**config.mk**
```make
export PLATFORM = ihp-sg13g2
export DESIGN_NAME = muldiv_iter_flat
export DESIGN_NICKNAME = d
export VERILOG_FILES = /design/src/rtl/muldiv_pkg.sv /design/src/rtl/muldiv_iter_if.sv /design/src/rtl/muldiv_iter_cond_negate.sv /design/src/rtl/muldiv_iter.sv /design/src/flat_wrapper.sv
export SDC_FILE = /design/constraint.sdc
export NUM_CORES = 1
export LEC_CHECK = 0
export ABC_AREA = 1
export BUFFER_PORTS_ARGS = -buffer_cell sg13g2_buf_4
export CELL_PAD_IN_SITES_DETAIL_PLACEMENT = 0
export CELL_PAD_IN_SITES_GLOBAL_PLACEMENT = 1
export CORE_UTILIZATION = 47
export DETAILED_ROUTE_END_ITERATION = 10
export PLACE_DENSITY = 0.89
export SLEW_MARGIN = 20
export SYNTH_ARGS = -nofsm -noshare
export SYNTH_HDL_FRONTEND = slang
export SYNTH_HIERARCHICAL = 1
export SYNTH_SLANG_ARGS = --single-unit
```
**constraint.sdc**
```tcl
create_clock -name clk -period 3.3 [get_ports clk]
set_input_delay 0.165 -clock clk [delete_from_list [all_inputs] [get_ports clk]]
set_output_delay 0.165 -clock clk [all_outputs]
set_load 0.01 [all_outputs]
```
**src/rtl/muldiv_pkg.sv**
```systemverilog
// rtl/muldiv_pkg.sv - shared op/state encodings and operand-class helpers for muldiv_iter
package muldiv_pkg;

  typedef enum logic [2:0] {
    OP_MUL    = 3'b000,
    OP_MULH   = 3'b001,
    OP_MULHSU = 3'b010,
    OP_MULHU  = 3'b011,
    OP_DIV    = 3'b100,
    OP_DIVU   = 3'b101,
    OP_REM    = 3'b110,
    OP_REMU   = 3'b111
  } muldiv_op_t;

  typedef enum logic [2:0] {
    ST_IDLE = 3'd0,
    ST_PREP = 3'd1,
    ST_CALC = 3'd2,
    ST_FIX  = 3'd3,
    ST_DONE = 3'd4
  } muldiv_state_t;

  function automatic logic is_div(input logic [2:0] op);
    return op[2];
  endfunction

  function automatic logic is_rem(input logic [2:0] op);
    return op[2] & op[1];
  endfunction

  function automatic logic is_mul_high(input logic [2:0] op);
    return !op[2] && (op[1:0] != 2'b00);
  endfunction

  // MUL is treated as signed; its low half is the same either way
  function automatic logic is_signed1(input logic [2:0] op);
    return (op == OP_MUL) || (op == OP_MULH) || (op == OP_MULHSU) ||
           (op == OP_DIV) || (op == OP_REM);
  endfunction

  function automatic logic is_signed2(input logic [2:0] op);
    return (op == OP_MUL) || (op == OP_MULH) || (op == OP_DIV) || (op == OP_REM);
  endfunction

endpackage

```
**src/rtl/muldiv_iter_if.sv**
```systemverilog
// rtl/muldiv_iter_if.sv - request/response bundle between the execute stage and muldiv_iter
interface muldiv_iter_if #(
  parameter int DATA_WIDTH = 32
);
  logic                  start;
  logic                  abort;
  logic [2:0]            op;
  logic [DATA_WIDTH-1:0] operand_1;
  logic [DATA_WIDTH-1:0] operand_2;
  logic                  busy;
  logic                  done;
  logic [DATA_WIDTH-1:0] result;

  modport master (
    output start, abort, op, operand_1, operand_2,
    input  busy, done, result
  );

  modport slave (
    input  start, abort, op, operand_1, operand_2,
    output busy, done, result
  );
endinterface

```
**src/rtl/muldiv_iter_cond_negate.sv**
```systemverilog
// rtl/muldiv_iter_cond_negate.sv - conditional two's-complement negation, wraps on most-negative
module cond_negate #(
  parameter int WIDTH = 32
) (
  input  logic [WIDTH-1:0] x_i,
  input  logic             neg_i,
  output logic [WIDTH-1:0] y_o
);
  assign y_o = neg_i ? ((~x_i) + WIDTH'(1)) : x_i;
endmodule

```
**src/rtl/muldiv_iter.sv**
```systemverilog
// rtl/muldiv_iter.sv - iterative RV32M multiply/divide engine; MULDIV_FAST_MUL_EN selects a
// single-cycle multiply path, divide stays radix-2 restoring.
module muldiv_iter
  import muldiv_pkg::*;
#(
  parameter int DATA_WIDTH = 32,
  parameter int CNT_W      = $clog2(DATA_WIDTH + 1)
) (
  input  logic         clk,
  input  logic         reset,
  muldiv_iter_if.slave bus
);
  localparam int W = DATA_WIDTH;

  localparam logic [2:0] S_IDLE = ST_IDLE;
  localparam logic [2:0] S_PREP = ST_PREP;
  localparam logic [2:0] S_CALC = ST_CALC;
  localparam logic [2:0] S_FIX  = ST_FIX;
  localparam logic [2:0] S_DONE = ST_DONE;

  logic [2:0]       state_q, state_d;
  logic [2:0]       op_q, op_d;
  logic [W-1:0]     a_q, a_d;
  logic [W-1:0]     b_q, b_d;
  logic [W-1:0]     m_q, m_d;
  logic [2*W-1:0]   acc_q, acc_d;
  logic [CNT_W-1:0] cnt_q, cnt_d;
  logic             negq_q, negq_d;
  logic             negr_q, negr_d;
  logic [W-1:0]     result_q, result_d;

  logic           sgn1, sgn2;
  logic [W-1:0]   mag1, mag2;
  logic           div_zero, div_ovf;
  logic [W:0]     mul_sum;
  logic [2*W-1:0] mul_next;
  logic [W:0]     rem_sh, rem_diff;
  logic [2*W-1:0] div_next;
  logic [2*W-1:0] prod_fix;
  logic [W-1:0]   div_sel, div_fix, fix_val;
  logic           div_neg;
  logic           accept;

  assign sgn1 = is_signed1(op_q) & a_q[W-1];
  assign sgn2 = is_signed2(op_q) & b_q[W-1];

  cond_negate #(.WIDTH(W)) u_mag1 (.x_i(a_q), .neg_i(sgn1), .y_o(mag1));
  cond_negate #(.WIDTH(W)) u_mag2 (.x_i(b_q), .neg_i(sgn2), .y_o(mag2));

  assign div_zero = (b_q == '0);
  assign div_ovf  = ((op_q == OP_DIV) || (op_q == OP_REM)) &&
                    (a_q == {1'b1, {(W-1){1'b0}}}) && (b_q == '1);

  // Multiply: acc = {partial product, remaining multiplier bits}, shifted right each step
  assign mul_sum  = {1'b0, acc_q[2*W-1:W]} + {1'b0, (acc_q[0] ? m_q : {W{1'b0}})};
  assign mul_next = {mul_sum, acc_q[W-1:1]};

  // Divide: acc = {partial remainder, dividend/quotient}, shifted left each step
  assign rem_sh   = {acc_q[2*W-1:W], acc_q[W-1]};
  assign rem_diff = rem_sh - {1'b0, m_q};
  assign div_next = rem_diff[W] ? {rem_sh[W-1:0], acc_q[W-2:0], 1'b0}
                                : {rem_diff[W-1:0], acc_q[W-2:0], 1'b1};

`ifdef MULDIV_FAST_MUL_EN
  logic [2*W-1:0] fast_prod;
  assign fast_prod = {{W{1'b0}}, mag1} * {{W{1'b0}}, mag2};
`endif

  cond_negate #(.WIDTH(2*W)) u_prod_fix (.x_i(acc_q), .neg_i(negq_q), .y_o(prod_fix));

  assign div_sel = is_rem(op_q) ? acc_q[2*W-1:W] : acc_q[W-1:0];
  assign div_neg = is_rem(op_q) ? negr_q : negq_q;

  cond_negate #(.WIDTH(W)) u_div_fix (.x_i(div_sel), .neg_i(div_neg), .y_o(div_fix));

  assign fix_val = is_div(op_q)      ? div_fix :
                   is_mul_high(op_q) ? prod_fix[2*W-1:W] : prod_fix[W-1:0];

  assign accept = bus.start && !bus.abort;

  always_comb begin
    state_d  = state_q;
    op_d     = op_q;
    a_d      = a_q;
    b_d      = b_q;
    m_d      = m_q;
    acc_d    = acc_q;
    cnt_d    = cnt_q;
    negq_d   = negq_q;
    negr_d   = negr_q;
    result_d = result_q;

    case (state_q)
      S_IDLE, S_DONE: begin
        state_d = S_IDLE;
        if (accept) begin
          op_d    = bus.op;
          a_d     = bus.operand_1;
          b_d     = bus.operand_2;
          state_d = S_PREP;
        end
      end
      S_PREP: begin
        negq_d  = sgn1 ^ sgn2;
        negr_d  = sgn1;
        m_d     = mag2;
        acc_d   = {{W{1'b0}}, mag1};
        cnt_d   = CNT_W'(W);
        state_d = S_CALC;
        if (is_div(op_q)) begin
          if (div_zero) begin
            acc_d   = {a_q, {W{1'b1}}};
            negq_d  = 1'b0;
            negr_d  = 1'b0;
            state_d = S_FIX;
          end else if (div_ovf) begin
            acc_d   = {{W{1'b0}}, a_q};
            negq_d  = 1'b0;
            negr_d  = 1'b0;
            state_d = S_FIX;
          end
        end else begin
`ifdef MULDIV_FAST_MUL_EN
          acc_d   = fast_prod;
          state_d = S_FIX;
`else
          state_d = S_CALC;
`endif
        end
      end
      S_CALC: begin
        acc_d = is_div(op_q) ? div_next : mul_next;
        cnt_d = cnt_q - CNT_W'(1);
        if (cnt_q == CNT_W'(1)) state_d = S_FIX;
      end
      S_FIX: begin
        result_d = fix_val;
        state_d  = S_DONE;
      end
      default: state_d = S_IDLE;
    endcase

    if (bus.abort && (state_q != S_IDLE)) begin
      state_d  = S_IDLE;
      result_d = result_q;
    end
  end

  always_ff @(posedge clk or negedge reset) begin
    if (!reset) begin
      state_q  <= S_IDLE;
      op_q     <= '0;
      a_q      <= '0;
      b_q      <= '0;
      m_q      <= '0;
      acc_q    <= '0;
      cnt_q    <= '0;
      negq_q   <= 1'b0;
      negr_q   <= 1'b0;
      result_q <= '0;
    end else begin
      state_q  <= state_d;
      op_q     <= op_d;
      a_q      <= a_d;
      b_q      <= b_d;
      m_q      <= m_d;
      acc_q    <= acc_d;
      cnt_q    <= cnt_d;
      negq_q   <= negq_d;
      negr_q   <= negr_d;
      result_q <= result_d;
    end
  end

  assign bus.busy   = (state_q == S_PREP) || (state_q == S_CALC) || (state_q == S_FIX);
  assign bus.done   = (state_q == S_DONE);
  assign bus.result = result_q;

endmodule

```
**src/flat_wrapper.sv**
```systemverilog
// flat-port wrapper written by rule: the top's interface ports become plain ports
module muldiv_iter_flat import muldiv_pkg::*;
#(
  parameter int DATA_WIDTH = 32,
  parameter int CNT_W      = $clog2(DATA_WIDTH + 1)
)
  (clk, reset, bus_start, bus_abort, bus_op, bus_operand_1, bus_operand_2, bus_busy, bus_done, bus_result);
  muldiv_iter_if #(.DATA_WIDTH(DATA_WIDTH)) bus_i ();
  input  logic clk;
  input  logic reset;
  input wire logic [$bits(bus_i.start)-1:0] bus_start;
  input wire logic [$bits(bus_i.abort)-1:0] bus_abort;
  input wire logic [$bits(bus_i.op)-1:0] bus_op;
  input wire logic [$bits(bus_i.operand_1)-1:0] bus_operand_1;
  input wire logic [$bits(bus_i.operand_2)-1:0] bus_operand_2;
  output wire logic [$bits(bus_i.busy)-1:0] bus_busy;
  output wire logic [$bits(bus_i.done)-1:0] bus_done;
  output wire logic [$bits(bus_i.result)-1:0] bus_result;
  assign bus_i.start = bus_start;
  assign bus_i.abort = bus_abort;
  assign bus_i.op = bus_op;
  assign bus_i.operand_1 = bus_operand_1;
  assign bus_i.operand_2 = bus_operand_2;
  assign bus_busy = bus_i.busy;
  assign bus_done = bus_i.done;
  assign bus_result = bus_i.result;
  muldiv_iter #(.DATA_WIDTH(DATA_WIDTH), .CNT_W(CNT_W)) u_core (.clk(clk), .reset(reset), .bus(bus_i));
endmodule
```
Yosys cells after proc, flatten, opt, wreduce, memory -nomap -nowiden
Cells that the tools add are included.
{"block": "totals", "regBits": 206, "inputBits": 71, "elab_cells": 92}
{"block": "classes", "addsub": 7, "eq_ne": 12, "muxes": 29, "bitwise_logic": 9, "n_reduce_logical": 25}
{"cell": "2-to-1 mux 64 bit", "n": 5}
{"cell": "2-to-1 mux 32 bit", "n": 8}
{"cell": "case mux 64 bit (2 select lines)", "n": 1}
{"cell": "adder 32 x 1 -> 32 bit, second input constant", "n": 3}
{"cell": "inverter 32 bit", "n": 3}
{"cell": "adder 64 x 1 -> 64 bit, second input constant", "n": 1}
{"cell": "equality test 32 bit, second input constant", "n": 2}
{"cell": "inverter 64 bit", "n": 1}
{"cell": "adder 32 x 32 -> 33 bit", "n": 1}
{"cell": "subtractor 33 x 32 -> 33 bit", "n": 1}
{"cell": "zero test 32 bit", "n": 1}
{"cell": "2-to-1 mux 3 bit", "n": 4}
{"cell": "case mux 3 bit (4 select lines)", "n": 1}
{"cell": "case mux 6 bit (2 select lines)", "n": 1}
{"cell": "equality test 3 x 2 -> 1 bit, second input constant", "n": 3}
{"cell": "equality test 3 bit, second input constant", "n": 3}
{"cell": "logical OR 1 bit", "n": 9}
{"cell": "2-to-1 mux 1 bit", "n": 9}
{"cell": "equality test 3 x 1 -> 1 bit, second input constant", "n": 2}
{"cell": "equality test 6 x 1 -> 1 bit, second input constant", "n": 1}
{"cell": "zero test 3 bit", "n": 2}
{"cell": "subtractor 6 x 1 -> 6 bit, second input constant", "n": 1}
{"cell": "logical AND 1 bit", "n": 5}
{"cell": "AND reduction 2 bit", "n": 2}
{"cell": "other kinds (8)", "n": 12}

Depth between registers and ports, before layout
Gate-level depths: netlist of the first run.
{"block": "logic_depth", "word_depth": 11, "mapped_depth": 44, "mapped_depth_nobuf": 41}

By module
Netlist of the first run, hierarchy kept.
{"module": "muldiv_iter", "n_inst": 1, "cells_each": 1844, "area_per_inst_um2": 25895.7}
{"module": "cond_negate at u_core.u_div_fix ...", "n_inst": 3, "cells_each": 126, "area_per_inst_um2": 1173.9}
{"module": "cond_negate at u_core.u_prod_fix", "n_inst": 1, "cells_each": 259, "area_per_inst_um2": 2525.6}

Worst setup path after synthesis of the first run
Ideal clock, no wire load.
{"block": "synth_timing", "path_kind": "reg-to-reg", "startpoint": "register u_core.acc_q[32]", "endpoint": "register u_core.acc_q[55]", "arrival_time_ns": 2.766, "path_slack_ns": 0.408, "path_stages_with_launch": 42, "n_path_buf": 3, "cell_sequence": "dfrbpq_1 inv_2 nor2_1 a21oi_2 o21ai_1 nand3_1 nand2_2 nand3_1 nand2_1 nand3_1 nand2_2 nand3_1 nand2_2 nand2_2 o21ai_1 nand2_1 o21ai_1 nand2_2 (+6 left out) nand2_1 nand2_2 nand2_2 nand2_2 nand2_2 nand2_1 nand2_1 nand2_1 nand2_1 nand3_1 nand2_2 buf_16 nand2_2 buf_8 buf_16 o21ai_1 nand2_1 o21ai_1"}
{"block": "synth_between", "elab_chain_len": 4, "elab_cells_between_ends": 5}
{"item": "start, declared", "line_no": "muldiv_iter.sv:26", "text": "logic [2*W-1:0] acc_q, acc_d;"}
{"item": "start signal, assigned", "line_no": "muldiv_iter.sv:156", "text": "acc_q <= '0;"}
{"item": "start signal, assigned", "line_no": "muldiv_iter.sv:167", "text": "acc_q <= acc_d;"}
{"item": "subtractor 33 x 32 -> 33 bit", "line_no": "muldiv_iter.sv:60", "text": "assign rem_diff = rem_sh - {1'b0, m_q};"}
{"item": "2-to-1 mux 64 bit", "line_no": "muldiv_iter.sv:61", "text": "assign div_next = rem_diff[W] ? {rem_sh[W-1:0], acc_q[W-2:0], 1'b0}"}
{"item": "2-to-1 mux 64 bit *", "line_no": "muldiv_iter.sv:132", "text": "acc_d = is_div(op_q) ? div_next : mul_next;"}
{"item": "case mux 64 bit (2 select lines) *", "line_no": "muldiv_iter.sv:93", "text": "case (state_q)"}
Mark *: on every way between the ends. The rest lies on a longest branch, timed or not.
A chain may end at the register's enable or synchronous reset.

Final worst setup path of the first run
{"block": "layout_timing", "startpoint": "register u_core.acc_q[32]", "endpoint": "register u_core.acc_q[39]"}
Same word-level chain as after synthesis.

==> results of run 1 <==
## logic make-up (layout without fill, tap and decap cells)
group                  after synthesis  after routing  share of synthesized area
AND/OR/NAND/NOR                   1036           1036                      0.278
buffers and inverters              451            804                      0.128
AO/OA/AOI/OAI                      563            563                      0.170
multiplexers                        52             52                     0.0296
XOR/XNOR                           173            173                     0.0786
flip-flops                         206            206                      0.316
## metrics by stage
step	setup TNS [ns]	cell area [um2]	cells	setup slack (ns)
finish	-1.59	35800	2834	-0.157
global route	-8.81	35800	2834	-0.346
CTS	0	35100	2799	0.00544
detailed placement	-0.667	33100	2690	-0.109
global placement	-0.0400	33100	2690	-0.0400
floorplan	0	31900	2481	0.408
## worst max-delay path: cells and delay by family (launching register included)
family | cells | cell delay [ns]
AND/OR/NAND/NOR | 32 | 1.93
buffers and inverters | 7 | 0.56
AO/OA/AOI/OAI | 6 | 0.62
flip-flops | 1 | 0.19
## timing repair
action,4_1_cts,5_1_grt
pin swaps,6,26
hold buffers,3,1
setup buffers,73,47
endpoints found under the setup margin,22,44
gates resized for setup,8,73
hold endpoints to repair,3,1
## placed cells by master (no fill, tap or decap), types with 51 or more instances in the layout
master and instances:
nor2_1 167, o21ai_1 279, dfrbpq_1 198, buf_1 322, nand2b_1 83, nand2_1 357, xnor2_1 154, a21oi_1 156
buf_4 109, nand2_2 96, nor3_1 61, inv_1 268, nand3_1 116, a22oi_1 80, mux2_1 51
## power by group
group          switching (mW)  total [mW]  internal, mW
clock                   0.757        2.10          1.34
sequential               1.11        6.15          5.05
combinational            6.09        10.4          4.32
## state kept, by name (all words and copies together), names as in the netlist
signal / count
u_core/a_q: 32
u_core/acc_q: 64
u_core/negq_q: 1
u_core/bus.result: 32
u_core/m_q: 32
u_core/op_q: 3
u_core/negr_q: 1
u_core/b_q: 32
u_core/state_q: 3
u_core/cnt_q: 6
## cells in the mapped netlist (all sizes together)
cell         number
a21o              3
a21oi           174
a221oi           27
a22oi            80
and2              3
and3             24
buf             140
dfrbpq          206
dlygate4sd1       2
inv             309
mux2             52
nand2           453
nand2b           84
nand3           116
nand3b            8
nand4            29
nor2            185
nor2b            38
nor3             77
nor4             15
o21ai           279
or3               1
or4               3
xnor2           154
xor2             19
## worst max-delay path by stage
stage | start | end | cells after the start | slack (ns)
floorplan | u_core/acc_q[32] | u_core/acc_q[55] | 41 | 0.41
global placement | u_core/acc_q[33] | u_core/acc_q[56] | 38 | -0.04
detailed placement | u_core/m_q[1] | u_core/acc_q[56] | 39 | -0.11
CTS | u_core/m_q[1] | u_core/acc_q[47] | 42 | 0.005
global route | u_core/acc_q[32] | u_core/acc_q[39] | 45 | -0.35
finish | u_core/acc_q[32] | u_core/acc_q[39] | 45 | -0.16
## area by class of cell
class                           count  area share
Timing Repair Buffer              461       0.126
Sequential cell                   206       0.282
Clock buffer                       33      0.0387
Multi-Input combinational cell   1824       0.502
Clock inverter                      1    0.000203
Inverter                          309      0.0511
## per-layer routing
metal,GRT usage,up-vias,part of all wire
Metal5,0.000467,-,0.0046
Metal4,0.00792,37,0.077
Metal3,0.197,899,0.46
Metal2,0.276,8500,0.46
Metal1,-,9060,-
==> flow_metrics.py, run 1 <==
metrics = {
    "status": {
        "status": "complete, but fails checks",
        "failed_checks": "negative setup slack",
    },
    "floorplan": {
        "fp.dieH_um": 296,
        "initial_utilization": 0.478,
        "row_count": 68,
        "ios": 105,
        "die-area_um2": 87400,
        "core_um2": 66900,
        "fp.dieW_um": 296,
        "tapCellCount": 0,
    },
    "place": {
        "dp_hpwl_um": 65300,
        "port_buffers": 104,
        "place_congestion": 0.517,
    },
    "sta": {
        "fin_crit_ns": 3.46,
        "fanout_violations": 0,
        "worst_pin_slew_ns": 0.960,
        "fin_crit_sh": 1.05,
        "drv_slew": 0,
        "max_freq_mhz": 289,
        "finClkSkew_ns": 0.0171,
        "relSlewSlack": 0.617,
        "setup_ws_ns": -0.157,
        "rsz0062_at_grt": "true",
        "hold_ws_ns": 0.0307,
        "setup_viol": 29,
        "timing.final.hold_violations": 0,
    },
    "synth": {
        "synthesis.yosys.warnings": 8,
        "synthTopCellsByArea": "dfrbpq_1, nand2_1, o21ai_1, xnor2_1, a21oi_1",
        "synth_top_cell_by_area": "dfrbpq_1",
        "synth_seq_cells": 206,
        "synthesis.area_um2": 31900,
        "synth_cells": 2481,
        "ys_seq_area_frac": 0.316,
        "syn_area_per_cell_um2": 12.9,
        "yosysTopAreaCellShare": 0.316,
        "yosysUniqueCellTypes": 39,
        "syn-num-nets": 2552,
    },
    "worst_setup_path": {
        "worstPathRequired_ns": 3.47,
        "cp_common_cell": "nand2_2",
        "cp-end-kind": "flop",
        "crit_type": "flop to flop",
        "worstPathMaxFanout": 8,
        "reg2reg_depth": 45,
        "rrSetupSlack_ns": -0.16,
        "critPathLaunchType": "flop",
        "critPathSlowestCell": "dfrbpq_2",
        "cp.arrival_ns": 3.62,
        "r2r_end": "u_core/acc_q[39]",
        "critical-path-max-stage-delay_ns": 0.19,
        "timing.rr.start": "u_core/acc_q[32]",
    },
    "cells_and_area": {
        "fin_util": 0.536,
        "nNetsFinal": 2904,
        "nFillCells": 3901,
        "multiInputGateArea_um2": 18000,
        "diodes": 0,
        "regArea_um2": 10100,
        "areaGrowthSynthToFinish_pct": 12.2,
        "drive_gt1_frac": 0.131,
    },
    "worst_hold_path": {
        "min_path_cells": 3,
        "holdPathEnd": "u_core/b_q[13]",
        "holdCritStartpoint": "bus_operand_2[13]",
        "hold_path_class": "input port to flop",
    },
    "power_and_ir_drop": {
        "power_mw": 18.7,
        "p_leak_nw": 2140,
        "peakVddDrop_mv": 22.9,
        "power_density_nw_per_um2": 521,
    },
    "clocking": {
        "clk_latency_ns": 0.32,
        "cts_root_buf": "buf_8",
        "clk_pin_slew_ns": 0.03,
        "cts_made_buffers": 31,
        "numClockSinks": 206,
        "cts_tree": "done",
        "cts_buffer_depth": 3,
        "ctsHtreeMaxLevel": 2,
    },
    "global_route": {
        "grt_pass1_vias": 17600,
        "grt_max_degree": 9,
        "grt_pass1_wl_um": 123000,
        "antenna_found_initial": 0,
        "grt_overflow_total": 0,
        "track_usage": 0.118,
    },
    "route": {
        "vias": 18500,
        "wl_metal2_um": 37400,
        "first_pass_iters": 5,
        "drt_iter0_drc": 1582,
        "drc_errors": 0,
        "via_per_inst": 6.53,
        "wl_um": 81600,
        "wl_metal3_um": 37600,
        "final_antenna_net_count": 0,
        "metal4RoutedLength_um": 6260,
        "wire_per_inst_um": 28.8,
    },
    "run": {
        "max_cap_violations": 0,
    },
}
Note: power is estimated with default switching activity, not from simulation.
==> run 2: changes to the inputs <==
Settings changed: ABC_AREA 1 to unset, CORE_UTILIZATION 47 to 30, PLACE_DENSITY 0.89 to 0.63.
==> flow_metrics.py, run 2 <==
metrics = {
    "synth": {
        "synth_comb_area_leader": "simple AND/OR/NAND/NOR gates",
        "ys.flop_type": "dfrbpq_1",
        "synthTopCellsByArea": "dfrbpq_1, xnor2_1, o21ai_1, mux2_1, nand2_1",
        "synthMuxAreaShare": 0.0534,
        "synthesis.area_um2": 33300,
        "synth_xor_area_frac": 0.115,
        "synth_cells": 2427,
        "synth_compound_area_frac": 0.208,
        "synth.most_common_cell": "o21ai_1",
        "syn-num-nets": 2498,
        "yosys-top-cells-count": "o21ai_1, xnor2_1, nand2_1",
        "ys_seq_area_frac": 0.303,
        "synthesis.yosys.warnings": 8,
        "yosysTopAreaCellShare": 0.303,
        "syn_area_per_cell_um2": 13.7,
        "synth_seq_cells": 206,
        "yosys.area_share.simple": 0.225,
        "synth_top_cell_by_area": "dfrbpq_1",
        "yosysUniqueCellTypes": 43,
    },
    "clocking": {
        "numClockSinks": 206,
        "cts_root_buf": "buf_16",
        "cts_made_buffers": 31,
        "postCtsSetupRepairBufs": 0,
        "clk_pin_slew_ns": 0.03,
        "holdBufCountCts": 0,
        "cts_tree": "done",
        "clk_latency_ns": 0.27,
        "ctsResizeCount": 0,
        "cts_buffer_depth": 3,
        "ctsHtreeMaxLevel": 2,
    },
    "sta": {
        "setup_viol": 0,
        "fin_crit_sh": 0.872,
        "hold_ws_ns": 0.0950,
        "worst_pin_slew_ns": 0.696,
        "setup_ws_ns": 0.423,
        "timing.setup.tns_ns": 0,
        "relSlewSlack": 0.722,
        "drv_slew": 0,
        "timing.final.hold_violations": 0,
        "finClkSkew_ns": 0.0126,
        "fin_crit_ns": 2.88,
        "rsz0062_at_grt": "false",
        "fanout_violations": 0,
        "max_freq_mhz": 348,
    },
    "cells_and_area": {
        "postLayoutCellArea_um2": 35800,
        "nNetsFinal": 2662,
        "final_common_cell": "o21ai_1",
        "areaGrowthSynthToFinish_pct": 7.52,
        "largest_reg_flops": 64,
        "layout.cells.non_filler": 2592,
        "layout_common_cells": "o21ai_1, buf_1, xnor2_1",
        "drive_gt1_frac": 0.0737,
        "fin_util": 0.327,
        "max_flop_register": "u_core/acc_q",
        "diodes": 0,
    },
    "worst_hold_path": {
        "holdCritStartpoint": "bus_operand_2[21]",
        "hold_path_class": "input port to flop",
        "holdPathEnd": "u_core/b_q[21]",
        "min_path_cells": 2,
    },
    "worst_setup_path": {
        "worstPathMaxFanout": 8,
        "timing.rr.start": "u_core/acc_q[34]",
        "cp.arrival_ns": 3.00,
        "rrSetupSlack_ns": 0.42,
        "crit_type": "flop to flop",
        "cp-end-kind": "flop",
        "critPathLaunchType": "flop",
        "r2r_end": "u_core/acc_q[44]",
        "reg2reg_depth": 14,
        "worstPathRequired_ns": 3.42,
    },
    "global_route": {
        "grt_max_degree": 9,
        "grt_pass1_wl_um": 138000,
        "antenna_found_initial": 0,
        "grt_pass1_vias": 18300,
        "track_usage": 0.0882,
        "grt_overflow_total": 0,
    },
    "place": {
        "port_buffers": 104,
        "place_congestion": 0.510,
        "placed_area_um2": 34300,
        "place_ws_ns": 0.441,
        "dp_hpwl_um": 78300,
        "place_inst": 2558,
    },
    "route": {
        "final_antenna_net_count": 0,
        "drt_iter0_drc": 1393,
        "via_per_inst": 7.15,
        "drc_errors": 0,
        "vias": 18500,
        "wire_per_inst_um": 36.7,
        "wl_um": 95100,
        "first_pass_iters": 5,
    },
    "floorplan": {
        "fp.dieH_um": 368,
        "core_um2": 109000,
        "die-area_um2": 135000,
        "fp.dieW_um": 368,
        "initial_utilization": 0.304,
        "ios": 105,
        "row_count": 87,
        "tapCellCount": 0,
    },
    "status": {
        "status": "finished clean",
    },
    "run": {
        "max_cap_violations": 0,
    },
    "power_and_ir_drop": {
        "p_leak_nw": 4750,
        "peakVddDrop_mv": 7.82,
        "power_mw": 16.4,
        "power_density_nw_per_um2": 460,
    },
}
==> run 2: cell count changes after synthesis, moves of 50 or more <==
cell,before,now
a221oi_1,27,94
nor2_1,177,127
inv_1,269,113
nand2_2,77,0
buf_1,80,159
xnor2_1,154,244
or2_1,0,68
nand3_1,116,54
nand2_1,376,231
==> run 2: area by class of cell <==
| type | count | area, um2 |
|---|---|---|
| repair buffers | 374 | 3490 |
| clock buffers | 33 | 1500 |
| fillers | 7361 | 73600 |
| clock inverters | 1 | 7.26 |
| multi-input cells | 1856 | 20000 |
| inverters | 122 | 695 |
| flip-flops and latches | 206 | 10100 |
==> run 2: worst max path at each step <==
stage               slack (ns)        startpoint  cells after the start                     to
floorplan                 0.86   u_core/acc_q[0]                     16  u_core/bus.result[28]
global placement          0.57  u_core/acc_q[34]                     14       u_core/acc_q[42]
detailed placement        0.44  u_core/acc_q[34]                     14       u_core/acc_q[44]
CTS                       0.44  u_core/acc_q[34]                     14       u_core/acc_q[44]
global route              0.16  u_core/acc_q[34]                     14       u_core/acc_q[44]
finish                    0.42  u_core/acc_q[34]                     14       u_core/acc_q[44]
==> run 2: power breakdown <==
group | internal (mW) | switching, mW | total [mW]
clock | 1.46 | 0.809 | 2.27
combinational | 3.38 | 4.95 | 8.33
sequential | 4.71 | 1.14 | 5.85
==> run 2: kinds of logic (layout without fill, tap and decap cells) <==
family	after synthesis	after routing
AND/OR/NAND/NOR	822	822
XOR/XNOR	264	264
multiplexers	98	98
AO/OA/AOI/OAI	672	672
buffers and inverters	365	530
flip-flops	206	206
==> run 2: per-layer routing <==
| metal | up-vias | wire (um) | global-route usage |
|---|---|---|---|
| Metal5 | - | 57 | 0.000200 |
| Metal4 | 2 | 5140 | 0.00464 |
| Metal3 | 646 | 45100 | 0.151 |
| Metal1 | 8976 | - | - |
| Metal2 | 8910 | 44800 | 0.202 |
==> run 2: worst max-delay path: stages (launching register included) <==
cell and delay [ns]:
dfrbpq_1 0.26, inv_1 0.15, a21o_2 0.17, a221oi_1 0.34, o21ai_1 0.17, and3_1 0.15
o21ai_1 0.16, a21oi_1 0.13, o21ai_1 0.09, and3_1 0.23, or2_1 0.28, buf_1 0.25
nor2_1 0.09, xnor2_1 0.10, a221oi_1 0.16
==> run 3: changes to the inputs <==
--- a/config.mk
+++ b/config.mk
@@ -7,9 +7,7 @@
 export LEC_CHECK = 0
 export BUFFER_PORTS_ARGS = -buffer_cell sg13g2_buf_4
-export CELL_PAD_IN_SITES_DETAIL_PLACEMENT = 0
-export CELL_PAD_IN_SITES_GLOBAL_PLACEMENT = 1
 export CORE_UTILIZATION = 30
 export DETAILED_ROUTE_END_ITERATION = 10
-export PLACE_DENSITY = 0.63
+export PLACE_DENSITY = 0.54
 export SLEW_MARGIN = 20
 export SYNTH_ARGS = -nofsm -noshare
==> constraint.sdc (replaced) <==
create_clock -name clk -period 3.3 [get_ports clk]
set_input_delay 0.33 -clock clk [delete_from_list [all_inputs] [get_ports clk]]
set_output_delay 0.33 -clock clk [all_outputs]
set_load 0.01 [all_outputs]
==> flow_metrics.py, run 3 (synthesized netlist as in run 2, its figures left out) <==
metrics = {
    "worst_setup_path": {
        "critPathLaunchType": "flop",
        "cp.arrival_ns": 2.94,
        "timing.rr.start": "u_core/acc_q[0]",
        "worstPathMaxFanout": 8,
        "reg2reg_depth": 14,
        "worstPathRequired_ns": 3.41,
        "r2r_end": "u_core/acc_q[53]",
        "rrSetupSlack_ns": 0.47,
        "cp-end-kind": "flop",
        "crit_type": "flop to flop",
    },
    "sta": {
        "timing.setup.tns_ns": 0,
        "drv_slew": 0,
        "setup_viol": 0,
        "fin_crit_ns": 2.83,
        "relSlewSlack": 0.636,
        "fin_crit_sh": 0.858,
        "timing.final.hold_violations": 0,
        "setup_ws_ns": 0.470,
        "fanout_violations": 0,
        "worst_pin_slew_ns": 0.912,
        "rsz0062_at_grt": "false",
        "max_freq_mhz": 353,
        "finClkSkew_ns": 0.0115,
    },
    "clocking": {
        "cts_root_buf": "buf_16",
        "ctsHtreeMaxLevel": 2,
        "holdBufCountCts": 0,
        "cts_made_buffers": 31,
        "postCtsSetupRepairBufs": 0,
        "cts_tree": "done",
        "numClockSinks": 206,
        "ctsResizeCount": 0,
        "cts_buffer_depth": 3,
        "clk_pin_slew_ns": 0.03,
        "clk_latency_ns": 0.27,
    },
    "cells_and_area": {
        "nFillCells": 7319,
        "diodes": 0,
        "nNetsFinal": 2657,
        "drive_gt1_frac": 0.0727,
        "areaGrowthSynthToFinish_pct": 7.39,
        "layout_common_cells": "o21ai_1, buf_1, xnor2_1",
        "largest_reg_flops": 64,
        "fin_util": 0.327,
        "final_common_cell": "o21ai_1",
        "max_flop_register": "u_core/acc_q",
        "postLayoutCellArea_um2": 35700,
    },
    "place": {
        "dp_hpwl_um": 77200,
        "port_buffers": 104,
        "place_congestion": 0.545,
        "place_ws_ns": 0.521,
        "placed_area_um2": 34200,
    },
    "global_route": {
        "grt_overflow_total": 0,
        "grt_max_degree": 9,
        "grt_pass1_vias": 18300,
        "track_usage": 0.0881,
        "antenna_found_initial": 0,
        "grt_pass1_wl_um": 139000,
    },
    "route": {
        "wl_metal2_um": 43800,
        "drt_iter0_drc": 1274,
        "first_pass_iters": 5,
        "wl_um": 94300,
        "metal4RoutedLength_um": 5720,
        "via_per_inst": 7.20,
        "vias": 18600,
        "wire_per_inst_um": 36.5,
        "drc_errors": 0,
        "wl_metal3_um": 44700,
        "final_antenna_net_count": 0,
    },
    "floorplan": {
        "fp.dieW_um": 368,
        "row_count": 87,
        "die-area_um2": 135000,
        "tapCellCount": 0,
        "initial_utilization": 0.304,
        "ios": 105,
        "fp.dieH_um": 368,
        "core_um2": 109000,
    },
    "power_and_ir_drop": {
        "power_density_nw_per_um2": 463,
        "pwr-share-seq": 0.350,
        "p_leak_nw": 4760,
        "p_int_mw": 9.54,
        "p_clk_frac": 0.138,
        "combPwrFrac": 0.512,
        "peakVddDrop_mv": 13.2,
        "swShare": 0.423,
        "p_switching_mw": 6.99,
    },
    "worst_hold_path": {
        "min_path_cells": 2,
        "holdCritStartpoint": "bus_operand_1[20]",
        "hold_path_class": "input port to flop",
        "holdPathEnd": "u_core/a_q[20]",
    },
    "status": {
        "status": "finished clean",
    },
    "run": {
        "max_cap_violations": 0,
    },
}
-- run 3: changes by cell type in the layout (fill, tap and decap cells not counted), sizes merged --
cell / delta
buf: -5
-- run 3: worst max-delay path by stage --
stage | from | to | slack (ns) | cells past startpoint
floorplan | u_core/acc_q[0] | u_core/bus.result[28] | 0.86 | 16
finish | u_core/acc_q[0] | u_core/acc_q[53] | 0.47 | 14
global placement | u_core/acc_q[0] | u_core/acc_q[53] | 0.57 | 14
global route | u_core/acc_q[0] | u_core/acc_q[62] | 0.24 | 15
CTS | u_core/acc_q[0] | u_core/acc_q[53] | 0.48 | 14
detailed placement | u_core/acc_q[0] | u_core/acc_q[53] | 0.52 | 14
-- run 3: final cells by class --
cell class | count | area (um2) | area share
clock buffer | 33 | 1500 | 0.0419
clock inverter | 1 | 7.26 | 0.000203
inverter | 122 | 695 | 0.0194
multi-input combinational | 1856 | 20000 | 0.560
sequential | 206 | 10100 | 0.282
timing repair buffer | 369 | 3450 | 0.0966
-- run 3: worst max-delay path, cell delays in order, from the launching register on --
cell,delay [ns]
dfrbpq_1,0.29
buf_2,0.18
a21oi_1,0.11
nor3_1,0.16
a221oi_1,0.11
o21ai_1,0.28
o21ai_1,0.24
o21ai_1,0.24
buf_1,0.21
a21oi_1,0.18
o21ai_1,0.07
inv_1,0.04
nor4_1,0.24
xor2_1,0.15
a221oi_1,0.16
-- run 3: per-stage QoR --
stage	hold WS (ns)	total power, mW	std cells
2_1_floorplan	0.259	11.8	2427
3_3_place_gp	0.271	14.0	2553
3_5_place_dp	0.287	14.1	2553
4_1_cts	0.203	16.4	2587
5_1_grt	0.202	17.6	2587
6_report	0.258	16.5	2587
-- run 3: layer usage --
layer / vias up / share of wire / track usage
Metal4: 10 / 0.061 / 0.00644
Metal1: 8938 / - / -
Metal3: 733 / 0.47 / 0.149
Metal2: 8954 / 0.46 / 0.202
Metal5: - / 0.0010 / 0.0000500
-- run 3: power groups by stage --
| stage | sequential, mW | combinational (mW) | clock, mW |
|---|---|---|---|
| after global placement | 5.79 | 8.24 | 0 |
| after floorplan | 5.26 | 6.53 | 0 |
| final | 5.80 | 8.46 | 2.28 |
| after CTS | 5.79 | 8.35 | 2.28 |
| after global routing | 5.92 | 9.25 | 2.38 |
| after detailed placement | 5.81 | 8.31 | 0 |
